`src/rtl/switch_nport.sv`:
```
// Address-routed packet switch: one valid/ready input stream fanned out to NUM_PORTS
// independent first-word-fall-through output FIFOs, with per-port enable and drop counter.
module switch_nport #(
  parameter int unsigned DATA_W     = 16,
  parameter int unsigned ADDR_W     = 8,
  parameter int unsigned NUM_PORTS  = 4,
  parameter int unsigned FIFO_DEPTH = 4,
  parameter int unsigned CNT_W      = 8
) (
  input  logic                          clk,
  input  logic                          rstn,
  input  logic                          vld,
  output logic                          rdy,
  input  logic [ADDR_W-1:0]             addr,
  input  logic [DATA_W-1:0]             data,
  input  logic [NUM_PORTS-1:0]          port_en,
  output logic [NUM_PORTS-1:0]          out_vld,
  input  logic [NUM_PORTS-1:0]          out_rdy,
  output logic [NUM_PORTS*ADDR_W-1:0]   out_addr,
  output logic [NUM_PORTS*DATA_W-1:0]   out_data,
  output logic [CNT_W-1:0]              drop_cnt
);

  localparam int unsigned PORT_BITS = $clog2(NUM_PORTS);
  localparam int unsigned PTR_W     = $clog2(FIFO_DEPTH);
  localparam int unsigned ENT_W     = ADDR_W + DATA_W;
  localparam logic [PTR_W:0] PtrOne = 1;

  logic [PORT_BITS-1:0] dest;
  logic                 dest_en;
  logic                 accept;
  logic [ENT_W-1:0]     in_entry;

  logic [NUM_PORTS-1:0] full, empty, push, pop;
  logic [PTR_W:0]       wr_ptr_q [NUM_PORTS];
  logic [PTR_W:0]       rd_ptr_q [NUM_PORTS];
  logic [PTR_W:0]       cnt      [NUM_PORTS];
  logic [PTR_W:0]       rd_inc   [NUM_PORTS];
  logic [ENT_W-1:0]     mem_q    [NUM_PORTS][FIFO_DEPTH];
  logic [ENT_W-1:0]     head_q   [NUM_PORTS];
  logic [ENT_W-1:0]     head_d   [NUM_PORTS];
  logic [CNT_W-1:0]     drop_q;

  assign dest     = addr[ADDR_W-1 -: PORT_BITS];
  assign dest_en  = port_en[dest];
  assign in_entry = {addr, data};

  // Disabled destinations are always ready so dropped beats never stall the source.
  assign rdy    = rstn && (!dest_en || !full[dest]);
  assign accept = vld && rdy;

  always_comb begin
    for (int p = 0; p < NUM_PORTS; p++) begin
      full[p]   = (wr_ptr_q[p][PTR_W] != rd_ptr_q[p][PTR_W]) &&
                  (wr_ptr_q[p][PTR_W-1:0] == rd_ptr_q[p][PTR_W-1:0]);
      empty[p]  = (wr_ptr_q[p] == rd_ptr_q[p]);
      push[p]   = accept && dest_en && (dest == PORT_BITS'(p));
      pop[p]    = !empty[p] && out_rdy[p];
      cnt[p]    = wr_ptr_q[p] - rd_ptr_q[p];
      rd_inc[p] = rd_ptr_q[p] + PtrOne;
      head_d[p] = head_q[p];
      // The head register tracks the entry that will be at the front after this edge.
      if (empty[p] && push[p]) begin
        head_d[p] = in_entry;
      end else if (pop[p]) begin
        if (cnt[p] == PtrOne) begin
          if (push[p]) head_d[p] = in_entry;
        end else begin
          head_d[p] = mem_q[p][rd_inc[p][PTR_W-1:0]];
        end
      end
    end
  end

  always_ff @(posedge clk or negedge rstn) begin
    if (!rstn) begin
      for (int p = 0; p < NUM_PORTS; p++) begin
        wr_ptr_q[p] <= '0;
        rd_ptr_q[p] <= '0;
        head_q[p]   <= '0;
      end
      drop_q <= '0;
    end else begin
      for (int p = 0; p < NUM_PORTS; p++) begin
        if (push[p]) wr_ptr_q[p] <= wr_ptr_q[p] + PtrOne;
        if (pop[p])  rd_ptr_q[p] <= rd_inc[p];
        head_q[p] <= head_d[p];
      end
      if (accept && !dest_en && (drop_q != {CNT_W{1'b1}})) drop_q <= drop_q + 1'b1;
    end
  end

  // Storage needs no reset; the pointers define which entries are live.
  always_ff @(posedge clk) begin
    for (int p = 0; p < NUM_PORTS; p++) begin
      if (push[p]) mem_q[p][wr_ptr_q[p][PTR_W-1:0]] <= in_entry;
    end
  end

  always_comb begin
    out_addr = '0;
    out_data = '0;
    for (int p = 0; p < NUM_PORTS; p++) begin
      out_addr[p*ADDR_W +: ADDR_W] = head_q[p][ENT_W-1 -: ADDR_W];
      out_data[p*DATA_W +: DATA_W] = head_q[p][DATA_W-1:0];
    end
  end

  assign out_vld  = ~empty;
  assign drop_cnt = drop_q;

endmodule
```
`config.mk`:
```
export PLATFORM = asap7
export DESIGN_NAME = switch_nport
export DESIGN_NICKNAME = d
export VERILOG_FILES = /design/src/rtl/switch_nport.sv
export SDC_FILE = /design/constraint.sdc
export NUM_CORES = 1
export LEC_CHECK = 0
export BUFFER_PORTS_ARGS = -buffer_cell BUFx4_ASAP7_75t_R
export CORE_MARGIN = 1.5
export CORE_UTILIZATION = 60
export CORNER = BC
export CTS_CLUSTER_SIZE = 20
export DETAILED_ROUTE_END_ITERATION = 10
export PLACE_DENSITY = 0.8
export SKIP_LAST_GASP = 1
export SLEW_MARGIN = 20
export SYNTH_ARGS = -nofsm -noshare
export SYNTH_HDL_FRONTEND = slang
export SYNTH_SLANG_ARGS = --single-unit
```
`constraint.sdc`:
```
# times in ps, capacitances in fF
create_clock -name clk -period 643 [get_ports clk]
set_input_delay 96.45 -clock clk [delete_from_list [all_inputs] [get_ports clk]]
set_output_delay 96.45 -clock clk [all_outputs]
set_load 3 [all_outputs]
```
* Yosys cells after proc, flatten, opt, wreduce, memory -nomap -nowiden
Memories as Yosys holds them, arrays and structs flattened.
Index checks and enable logic that the tools add are counted.
** Storage, ports and cells
- Memories :: 1
- RAM bits :: 384
- Output and inout bits :: 109
- Logic and storage cells :: 174
- Register bits :: 128
- Input port bits :: 35
- Latch bits :: 0
- Bits in read-only memories :: 0
** Operators by class
- Bitwise gates (word level) :: 9
- Shifts and indexed selects :: 0
- Mux-type cells :: 57
- Magnitude comparators :: 13
- Multiply operators :: 0
- Eq/ne operators :: 24
- Reduce and logical (&&, ||, !) cells :: 44
- Add/subtract/negate cells :: 13
- Div/mod/pow operators :: 0
** Memory list
- mem_q :: depth 4, bits a word 96, rd ports 4, clocked after Yosys merged registers in 0, write ports 1, RTL line 39 : logic [ENT_W-1:0] mem_q [NUM_PORTS][FIFO_DEPTH];
** Operator list (number)
- 2-to-1 mux 96 bit :: 10
- 2-to-1 mux 24 bit :: 28
- OR reduction 96 bit :: 3
- binary-select mux 24 bit (select 2 bit) :: 4
- demux 24 bit (select 2 bit) :: 4
- logical AND 1 bit :: 25
- adder 3 x 1 -> 3 bit, second input constant :: 8
- >= comparator 3 bit, second input constant :: 8
- NOT 2 -> 3 bit :: 8
- == test 3 x 1 -> 1 bit, second input constant :: 4
- == test 3 bit :: 4
- less-than comparator 3 x 1 -> 1 bit, second input constant :: 4
- inequality test 3 bit, second input constant :: 4
- subtractor 3 bit :: 4
- adder 8 x 1 -> 8 bit, second input constant :: 1
- == test 2 bit :: 4
- inequality test 8 bit, second input constant :: 1
- AND reduction 2 bit :: 4
- nonzero test 2 bit :: 4
- zero test 1 bit :: 6
- 2-to-1 mux 1 bit :: 6
- 2-to-1 mux 2 bit :: 3
- binary-select mux 1 bit (select 2 bit) :: 2
- == test 2 bit, second input constant :: 2
- 6 further kinds :: 9

* Longest topological paths before layout
Gate-level depths: netlist of the first run.
- Depth after elaboration :: 16
- Gate-level depth with buffers :: 12
- Gate-level depth less buffers :: 8

* Worst setup path before layout of the first run
No wires, ideal clock.
- Kind :: register to register
- Start point :: reg rd_ptr_q[6] in the netlist's numbering
- End point :: reg head_q (netlist bit out_addr[10])
- Data arrival time :: 305.4 ps
- Stages on the path, launching flop included :: 11
- Required time :: 628.3 ps
- Path buffers :: 3
- Slack :: 322.9 ps
- Library setup time :: 14.7 ps
- Period minus slack after synthesis :: 320.1 ps
- Cell sequence :: DFFASRHQNx1 -> BUFx2 -> INVx1 -> BUFx2 -> AND2x2 -> FAx1 -> NOR3x1 -> OA22x2 -> NOR2x1 -> BUFx2 -> AO21x1
** Between the ends
- Longest elaborated chain between the ends :: 13
- Elaborated cells on any way between the ends :: 27
- Those cells by class :: add/sub: 2; eq/ne: 4; mux: 8; bitwise: 1; reduce/logical: 12
** RTL lines
- start: declaration :: RTL line 36 : logic [PTR_W:0] rd_ptr_q [NUM_PORTS];
- start signal: indexed assignment :: RTL line 86 : if (pop[p]) rd_ptr_q[p] <= rd_inc[p];
- == test 2 bit :: RTL line 55 : (wr_ptr_q[p][PTR_W-1:0] == rd_ptr_q[p][PTR_W-1:0]);
- logical AND 1 bit :: RTL line 54 : full[p] = (wr_ptr_q[p][PTR_W] != rd_ptr_q[p][PTR_W]) &&
- binary-select mux 1 bit (select 2 bit) :: RTL line 49 : assign rdy = rstn && (!dest_en || !full[dest]);
- 2-to-1 mux 1 bit (implied by the code) :: RTL line 49
- zero test 1 bit :: RTL line 49
- logical OR 1 bit :: RTL line 49
- logical AND 1 bit :: RTL line 49
- logical AND 1 bit :: RTL line 50 : assign accept = vld && rdy;
- logical AND 1 bit (2 in series) :: RTL line 57 : push[p] = accept && dest_en && (dest == PORT_BITS'(p));
- logical AND 1 bit :: RTL line 63 : if (empty[p] && push[p]) begin
- inequality test 3 bit (no source line) / nonzero test 2 bit (equally long branches)
- AND reduction 2 bit (no source line)
- end signal: indexed assignment :: RTL line 87 : head_q[p] <= head_d[p];
- end: declaration :: RTL line 40 : logic [ENT_W-1:0] head_q [NUM_PORTS];
Parallel ways exist; a longest one is shown, timed or not. The select of a mux whose other input is x is not followed.
A chain may end at the register's enable or synchronous reset.

* Worst setup path after layout of the first run
- Start point :: reg rd_ptr_q[7] in the netlist's numbering
- End point :: reg head_q (netlist bit out_addr[10])
The elaborated chain is that of the path after synthesis.

==> results.json, run 1 <==
{
  "cts-htree-levels": 1,
  "finalCritPeriodShare": 0.7177,
  "cts_setup_buffers": 0,
  "gp_congestion": 0.6220,
  "std_cell_rows": 90,
  "dr.pass1.iters": 4,
  "stdcell_count": 3089,
  "ys_seq_area_frac": 0.4423,
  "p_int_uw": 4384,
  "p_sw_uw": 2484,
  "required_ps": 709,
  "drive_gt1_frac": 0.2946,
  "fin_nets": 2927,
  "yosysTopAreaCell": "DFFHQNx1",
  "crit_path_start_kind": "flop",
  "synth.avg_cell_area_um2": 0.1306,
  "core_area_um2": 597.1,
  "pwr-share-clk": 0.123,
  "r2r_end": "out_addr[10]",
  "dp_hpwl_um": 4951,
  "synth_cell_type_count": 39,
  "cp_max_fo": 29,
  "num-fill-cells": 3012,
  "ir_drop_v": 0.005665,
  "power.leakage_uw": 0.2314,
  "synth.area.top_cells": "DFFHQNx1, DFFASRHQNx1, OA21x2",
  "grt_max_degree": 84,
  "synth_seq_cells": 512,
  "numCtsBuffers": 29,
  "netlist_area_um2": 362.9,
  "rr_worst_depth": 7,
  "cp-end-kind": "flop",
  "grt_pass1_wl_um": 11530,
  "yosysMostFrequentCell": "DFFHQNx1",
  "synthTopCellsByCount": "DFFHQNx1, NAND2x1, OA21x2",
  "rsz0062_at_grt": "false",
  "status": "finished, final reports clean",
  "die_y_um": 27.59,
  "die_x_um": 27.59,
  "yosys_warnings": 1,
  "cts_max_path_buffers": 3,
  "hold_viol": 0,
  "critPathArrivalTime_ps": 527,
  "grt-ovfl-total": 0,
  "drtAntennaViolNets": 0,
  "p_sw_frac": 0.3617,
  "regToRegSetupSlack_ps": 182,
  "grt_pass1_vias": 21130,
  "clkLatencyLatePin_ps": 78,
  "synth-main-ff-cell": "DFFHQNx1",
  "r2r_start": "rd_ptr_q[7]",
  "maxCapViolations": 0,
  "finalInstanceArea_um2": 383.7,
  "cts_tree": "done",
  "setup.worst_path.class": "flop to flop",
  "place_area_um2": 373.2,
  "dieArea_um2": 761.3,
  "io_buffers": 143,
  "wl_per_cell_um": 2.431,
  "setup-tns-final_ps": 0,
  "ctsResizeCount": 0,
  "drc": 0,
  "clkSlewWorstSetupHoldPaths_ps": 13,
  "diodes": 0,
  "min-delay-path-class": "primary input to asynchronous set/reset pin",
  "avgViaCountPerCell": 7.813,
  "areaGrowthSynthToFinish_pct": 5.758,
  "post-route-min-period_ps": 461.5,
  "drtIter0Drc": 625,
  "powerDensity_nw_per_um2": 17900,
  "setup_viol": 0,
  "hold_buffers": 0,
  "totalWireLength_um": 7509,
  "syn_inst": 2778,
  "track_usage": 0.1153,
  "cts-root-buf": "BUFx8",
  "dp_cells": 3037,
  "start_util": 0.6077,
  "p_comb_frac": 0.528,
  "p_seq_frac": 0.348,
  "tightest_slew_ps": 225.9,
  "dr_total_vias": 24130,
  "io_pins": 144,
  "ys_async_sr_fraction": 0.2500,
  "report.final.slew_viol_count": 0,
  "clkSinkCount": 512,
  "max_slew_margin": 0.2940,
  "finClkSkew_ps": 9.879,
  "post-synth-top-area-fraction": 0.3086,
  "fmax_mhz": 2167
}
-- routing by layer --
metal | share of wire | wire length, um | track usage
M5 | 0.027 | 201 | 0.01988
M4 | 0.13 | 944 | 0.02175
M2 | 0.37 | 2782 | 0.2893
M7 | 0 | 0 | 0
M6 | 0.00053 | 4 | 0
M3 | 0.48 | 3575 | 0.2314
-- critical path, stage by stage, from the launching register on --
cell	delay, ps
DFFASRHQNx1	39
BUFx3	28
INVx1	69
FAx1	63
NOR3x1	70
OA22x2	52
NOR2x1	65
AO21x1	32
-- kinds of logic (layout without fill, tap and decap cells) --
| kind of cell | Yosys count | in the layout | share of synthesized area |
|---|---|---|---|
| AO/OA/AOI/OAI | 899 | 899 | 0.2574 |
| AND/OR/NAND/NOR | 792 | 792 | 0.1932 |
| buffers and inverters | 528 | 532 | 0.08599 |
| flip-flops | 512 | 512 | 0.4423 |
| XOR/XNOR | 42 | 42 | 0.01872 |
| adder cells (fa/ha/maj) | 4 | 4 | 0.002250 |
| other | 1 | 128 | 0.0001205 |
-- how the worst max path moves through the flow --
stage / startpoint / end
after floorplan: rd_ptr_q[6] / out_addr[10]
after CTS: rd_ptr_q[3] / rdy
after global routing: rd_ptr_q[7] / out_addr[10]
final: rd_ptr_q[7] / out_addr[10]
after global placement: rd_ptr_q[6] / out_addr[9]
after detailed placement: rd_ptr_q[6] / out_addr[10]
-- power by group through the flow --
stage                     Clock (uW)  Sequential [uW]  Combinational [uW]
after floorplan                    0             2370                3190
after global placement             0             2430                3550
after detailed placement           0             2430                3600
after CTS                        851             2390                3610
after global routing             882             2420                3770
final                            848             2390                3630
-- cell type report --
| cell class | instances | area [um2] | area share |
|---|---|---|---|
| timing repair buffer | 171 | 17.22 | 0.04487 |
| multi-input combinational | 1737 | 171.1 | 0.4459 |
| clock buffer | 50 | 10.40 | 0.02709 |
| sequential | 512 | 160.5 | 0.4182 |
| tie | 128 | 5.599 | 0.01459 |
| tap | 180 | 5.249 | 0.01368 |
| clock inverter | 2 | 0.1458 | 0.0003799 |
| inverter | 309 | 13.53 | 0.03526 |
-- sequential cells by signal, summed over array words and instances (netlist names) --
register	flops
mem_q	384
out_data	64
out_addr	32
rd_ptr_q	12
wr_ptr_q	12
drop_cnt	8
-- metrics by stage --
step | power (uW) | setup WS (ps) | util | hold slack, ps
2_1_floorplan | 5560 | 322.9 | - | 32.11
3_3_place_gp | 5971 | 208.6 | 0.6247 | 33.13
3_5_place_dp | 6030 | 201.1 | 0.6251 | 33.19
4_1_cts | 6851 | 185.3 | 0.6427 | 27.77
5_1_grt | 7064 | 169.0 | 0.6427 | 29.44
6_report | 6868 | 181.5 | 0.6427 | 30.18
-- layout by cell type (no fill, tap or decap), types with 123 or more instances in the layout --
cell type    count
DFFASRHQNx1    128
OA211x2        123
OA21x2         315
INVx1          308
DFFHQNx1       384
NAND2x1        367
TIEHIx1        128
BUFx4          143
AO21x1         280
NOR2x1         169
Power figures use the tool's default switching activity.
==> inputs of run 2 (changes only) <==
--- a/config.mk
+++ b/config.mk
@@ -7,11 +7,11 @@
 export LEC_CHECK = 0
 export BUFFER_PORTS_ARGS = -buffer_cell BUFx4_ASAP7_75t_R
 export CORE_MARGIN = 1.5
-export CORE_UTILIZATION = 60
+export CORE_UTILIZATION = 56
 export CORNER = BC
 export CTS_CLUSTER_SIZE = 20
 export DETAILED_ROUTE_END_ITERATION = 10
-export PLACE_DENSITY = 0.8
+export PLACE_DENSITY = 0.79
 export SKIP_LAST_GASP = 1
 export SLEW_MARGIN = 20
 export SYNTH_ARGS = -nofsm -noshare
==> constraint.sdc (replaced) <==
# times in ps, capacitances in fF
create_clock -name clk -period 370 [get_ports clk]
set_input_delay 55.5 -clock clk [delete_from_list [all_inputs] [get_ports clk]]
set_output_delay 55.5 -clock clk [all_outputs]
set_load 3 [all_outputs]
==> results.json, run 2 (same netlist as run 1, synthesis figures left out) <==
{
  "clkLatencyLatePin_ps": 77,
  "drtIter0Drc": 521,
  "start_util": 0.5682,
  "core_area_um2": 638.6,
  "cts_tree": "done",
  "powerDensity_nw_per_um2": 30850,
  "path_cells": "XNOR2x1 > AND4x2 > OR3x1 > BUFx3 > NAND2x1 > OA21x2 > BUFx4",
  "std_cell_rows": 93,
  "grt_util_m4": 0.02267,
  "power.leakage_uw": 0.2367,
  "setup_viol": 0,
  "cp-end-kind": "output port",
  "crit_buf_inv": 2,
  "clkSlewWorstSetupHoldPaths_ps": 15,
  "grt_pass1_vias": 21530,
  "gp_congestion": 0.5800,
  "max_slew_margin": 0.2901,
  "grt-ovfl-total": 0,
  "critPathArrivalTime_ps": 298,
  "avgViaCountPerCell": 7.700,
  "crit_slowest_cell": "DFFASRHQNx1",
  "pwr-share-clk": 0.126,
  "ctsResizeCount": 0,
  "setup.worst_path.class": "flop to output port",
  "areaGrowthSynthToFinish_pct": 7.313,
  "drive_gt1_frac": 0.3029,
  "p_int_uw": 7656,
  "maxCapViolations": 0,
  "r2r_end": "out_data[30]",
  "num-fill-cells": 3240,
  "finalCritPeriodShare": 0.9545,
  "p_seq_frac": 0.343,
  "report.final.slew_viol_count": 0,
  "die_x_um": 28.45,
  "fin_nets": 2964,
  "p_sw_uw": 4355,
  "dp_hpwl_um": 5034,
  "p_sw_frac": 0.3626,
  "grt_max_degree": 113,
  "critPathMaxStageDelay_ps": 66,
  "largest_register_ffs": 384,
  "place_area_um2": 378.1,
  "wl_per_cell_um": 2.414,
  "die_y_um": 28.45,
  "dr.pass1.iters": 4,
  "status": "finished, final reports clean",
  "ir_drop_v": 0.01119,
  "grt_pass1_wl_um": 11700,
  "diodes": 0,
  "regToRegSetupSlack_ps": 51,
  "layout_commonest_cell": "DFFHQNx1",
  "tightest_slew_ps": 227.2,
  "critical-path-top-delay-family": "flip-flops",
  "rsz0062_at_grt": "false",
  "r2r_start": "wr_ptr_q[9]",
  "grt.m3_usage": 0.2162,
  "grtUsagem2": 0.2889,
  "post-route-min-period_ps": 353.2,
  "hold_ws_ps": 6.042,
  "cts_max_path_buffers": 3,
  "drtAntennaViolNets": 0,
  "required_ps": 315,
  "crit_path_start_kind": "flop",
  "io_pins": 144,
  "place_ws_ps": 35.06,
  "most-common-layout-cells": "DFFHQNx1, NAND2x1, OA21x2",
  "p_comb_frac": 0.531,
  "track_usage": 0.1110,
  "rr_worst_depth": 6,
  "min-delay-path-class": "primary input to asynchronous set/reset pin",
  "dr_total_vias": 24470,
  "hold_viol": 0,
  "finClkSkew_ps": 8.709,
  "totalWireLength_um": 7672,
  "cts-root-buf": "BUFx8",
  "setup-tns-final_ps": 0,
  "clkSinkCount": 512,
  "cp_max_fo": 8,
  "top_usage_layer": "M2",
  "io_buffers": 143,
  "finalInstanceArea_um2": 389.4,
  "setup_ws_ps": 16.84,
  "dieArea_um2": 809.6,
  "numCtsBuffers": 29,
  "final_util": 0.6097,
  "drc": 0,
  "cts-htree-levels": 1,
  "fmax_mhz": 2832
}
## run 2: worst max path at each step
stage	startpoint	to	slack (ps)	depth (start not counted)
floorplan	rd_ptr_q[6]	out_addr[10]	50	10
global placement	rstn	out_addr[9]	39	7
global route	rd_ptr_q[3]	rdy	7	7
finish	rd_ptr_q[3]	rdy	17	7
detailed placement	rstn	out_data[30]	35	7
CTS	rd_ptr_q[4]	rdy	5	7
## run 2: per-stage QoR
stage / cells / total power [uW]
CTS: 3176 / 11970
global route: 3178 / 12350
detailed placement: 3122 / 10500
finish: 3178 / 12010
global placement: 3122 / 10420
floorplan: 2905 / 9662
## run 2: worst register-to-register path, stage delays in order, from the launching register on
cell	delay, ps
DFFASRHQNx1	63
XOR2x1	30
NOR2x1	18
AO221x2	47
OA22x2	49
NOR2x1	72
AO21x1	34
## run 2: layout make-up
type | instances | area (um2) | share of cell area
multi-input cells | 1737 | 171.1 | 0.4394
flip-flops and latches | 512 | 160.5 | 0.4122
repair buffers | 208 | 21.00 | 0.05392
inverters | 309 | 13.53 | 0.03475
clock buffers | 50 | 10.82 | 0.02778
well taps | 233 | 6.794 | 0.01745
tie cells | 128 | 5.599 | 0.01438
clock inverters | 1 | 0.04374 | 0.0001123
## run 2: what timing repair did
action | in CTS | in global routing
setup endpoints to repair | 0 | 1
hold endpoints to repair | 16 | 0
hold buffers | 3 | 0
setup buffers | 0 | 2
## run 2: metal layers
layer / up-vias / wire, um
M7: - / 0
M6: 0 / 4
M5: 4 / 155
M4: 169 / 971
M3: 1610 / 3557
M2: 13490 / 2983
M1: 9201 / -
## run 2: power groups by stage
stage	Sequential, uW	Clock [uW]	Combinational (uW)
global placement	4190	0	6230
CTS	4130	1510	6320
floorplan	4110	0	5550
global route	4160	1570	6610
finish	4120	1510	6380
detailed placement	4200	0	6300
==> inputs of run 3 (changes only) <==
--- a/config.mk
+++ b/config.mk
@@ -7,11 +7,11 @@
 export LEC_CHECK = 0
 export BUFFER_PORTS_ARGS = -buffer_cell BUFx4_ASAP7_75t_R
 export CORE_MARGIN = 1.5
-export CORE_UTILIZATION = 56
+export CORE_UTILIZATION = 60
 export CORNER = BC
 export CTS_CLUSTER_SIZE = 20
 export DETAILED_ROUTE_END_ITERATION = 10
-export PLACE_DENSITY = 0.79
+export PLACE_DENSITY = 0.8
 export SKIP_LAST_GASP = 1
 export SLEW_MARGIN = 20
 export SYNTH_ARGS = -nofsm -noshare
==> constraint.sdc (replaced) <==
# times in ps, capacitances in fF
create_clock -name clk -period 380 [get_ports clk]
set_input_delay 57 -clock clk [delete_from_list [all_inputs] [get_ports clk]]
set_output_delay 57 -clock clk [all_outputs]
set_load 3 [all_outputs]
==> results.json, run 3 (same netlist as run 1, synthesis figures left out) <==
{
  "place_area_um2": 376.5,
  "crit_path_start_kind": "flop",
  "wl_per_cell_um": 2.444,
  "start_util": 0.6077,
  "critPathMaxStageDelay_ps": 51,
  "dr.pass1.iters": 4,
  "powerDensity_nw_per_um2": 30060,
  "areaGrowthSynthToFinish_pct": 6.702,
  "setup.worst_path.class": "flop to output port",
  "max_slew_margin": 0.4242,
  "setup-tns-final_ps": 0,
  "numCtsBuffers": 29,
  "crit_buf_inv": 2,
  "wl_m4_um": 976,
  "largest_register_ffs": 384,
  "die_y_um": 27.59,
  "crit_start": "rd_ptr_q[4]",
  "drive_gt1_frac": 0.3028,
  "r2r_end": "out_data[28]",
  "cp-endpoint": "rdy",
  "maxCapViolations": 0,
  "p_sw_uw": 4221,
  "gp_congestion": 0.5931,
  "power.leakage_uw": 0.2358,
  "rr_worst_depth": 8,
  "cts-htree-levels": 1,
  "hold_viol": 0,
  "totalWireLength_um": 7633,
  "drc": 0,
  "grt_pass1_wl_um": 11630,
  "finalCritPeriodShare": 0.9746,
  "crit_slowest_cell": "DFFASRHQNx1",
  "dieArea_um2": 761.3,
  "grt_pass1_vias": 21460,
  "grt-ovfl-total": 0,
  "layout_commonest_cell": "DFFHQNx1",
  "most-common-layout-cells": "DFFHQNx1, NAND2x1, OA21x2",
  "std_cell_rows": 90,
  "cts_tree": "done",
  "num-fill-cells": 2975,
  "place_ws_ps": 60.97,
  "routed.top_layer": "M5",
  "io_pins": 144,
  "regToRegSetupSlack_ps": 57,
  "grt_max_degree": 93,
  "p_comb_frac": 0.533,
  "pwr-share-clk": 0.123,
  "dp_hpwl_um": 5033,
  "avgViaCountPerCell": 7.790,
  "setup_viol": 0,
  "drtAntennaViolNets": 0,
  "p_sw_frac": 0.3626,
  "clkSinkCount": 512,
  "track_usage": 0.1168,
  "drtIter0Drc": 634,
  "critical-path-top-delay-family": "simple AND/OR/NAND/NOR gates",
  "required_ps": 323,
  "die_x_um": 27.59,
  "min-delay-path-class": "primary input to asynchronous set/reset pin",
  "diodes": 0,
  "path_cells": "BUFx3 > XNOR2x2 > AND4x2 > OR3x1 > NAND2x1 > OA21x2 > BUFx4",
  "clkLatencyLatePin_ps": 77,
  "cts_max_path_buffers": 3,
  "rsz0062_at_grt": "false",
  "status": "finished, final reports clean",
  "clkSlewWorstSetupHoldPaths_ps": 16,
  "cp_max_fo": 19,
  "p_seq_frac": 0.345,
  "io_buffers": 143,
  "post-route-min-period_ps": 370.3,
  "wl_m2_um": 2787,
  "tightest_slew_ps": 184.3,
  "route.m3.wl_um": 3728,
  "cp-end-kind": "output port",
  "cp_num_cells": 7,
  "hold_ws_ps": 14.11,
  "finClkSkew_ps": 9.758,
  "core_area_um2": 597.1,
  "ctsResizeCount": 0,
  "cts-root-buf": "BUFx8",
  "ir_drop_v": 0.01033,
  "finalInstanceArea_um2": 387.2,
  "report.final.slew_viol_count": 0,
  "fmax_mhz": 2700,
  "dr_total_vias": 24330,
  "critPathArrivalTime_ps": 313,
  "setup_ws_ps": 9.656,
  "r2r_start": "rd_ptr_q[7]",
  "p_int_uw": 7418,
  "fin_nets": 2962
}
==> run 3: changes by cell type in the layout (fill, tap and decap cells not counted) <==
cell    delta
BUFx6f     -4
BUFx2      +2
BUFx4      -2
BUFx12     +1
BUFx24     -1
BUFx3      +1
INVx1      -1
INVx2      +1
INVx3      +1
==> run 3: power groups by stage <==
stage	clock network, uW	registers, uW	logic, uW
2_1_floorplan	0	4010	5400
3_3_place_gp	0	4060	6060
3_5_place_dp	0	4080	6150
4_1_cts	1430	4010	6160
5_1_grt	1490	4050	6430
6_report	1430	4010	6200
==> run 3: timing repair <==
item | in CTS | in global routing
hold buffers | 3 | 0
setup buffers | 0 | 0
hold endpoints to repair | 23 | 0
==> run 3: routing by layer <==
layer | track usage | vias to the layer above
M1 | - | 9199
M2 | 0.2844 | 13360
M5 | 0.01513 | 0
M3 | 0.2417 | 1628
M7 | 0 | -
M6 | 0 | 0
M4 | 0.02698 | 146
==> run 3: worst min path at each step <==
stage,end,slack [ps],cells after the start
after CTS,out_addr[7],11,3
after detailed placement,mem_q[2][23],33,1
after global routing,out_addr[7],12,3
after global placement,mem_q[2][23],33,1
final,out_addr[7],14,3
after floorplan,mem_q[2][23],32,1
==> run 3: final cells by class <==
type	instances	area (um2)	area share
clock buffer	49	10.32	0.02666
clock inverter	2	0.1312	0.0003389
inverter	309	13.53	0.03495
multi-input combinational	1737	171.1	0.4420
sequential	512	160.5	0.4145
tap	180	5.249	0.01356
tie	128	5.599	0.01446
timing repair buffer	206	20.73	0.05355
==> run 3: worst min-delay path, stage by stage <==
cell,delay [ps]
BUFx2,10
BUFx2,12
BUFx4,25
==> run 3: per-stage QoR <==
| stage | instances | util | power, uW |
|---|---|---|---|
| floorplan | 2905 | - | 9408 |
| global placement | 3068 | 0.6302 | 10120 |
| detailed placement | 3069 | 0.6306 | 10220 |
| CTS | 3123 | 0.6485 | 11610 |
| global route | 3123 | 0.6485 | 11960 |
| finish | 3123 | 0.6485 | 11640 |
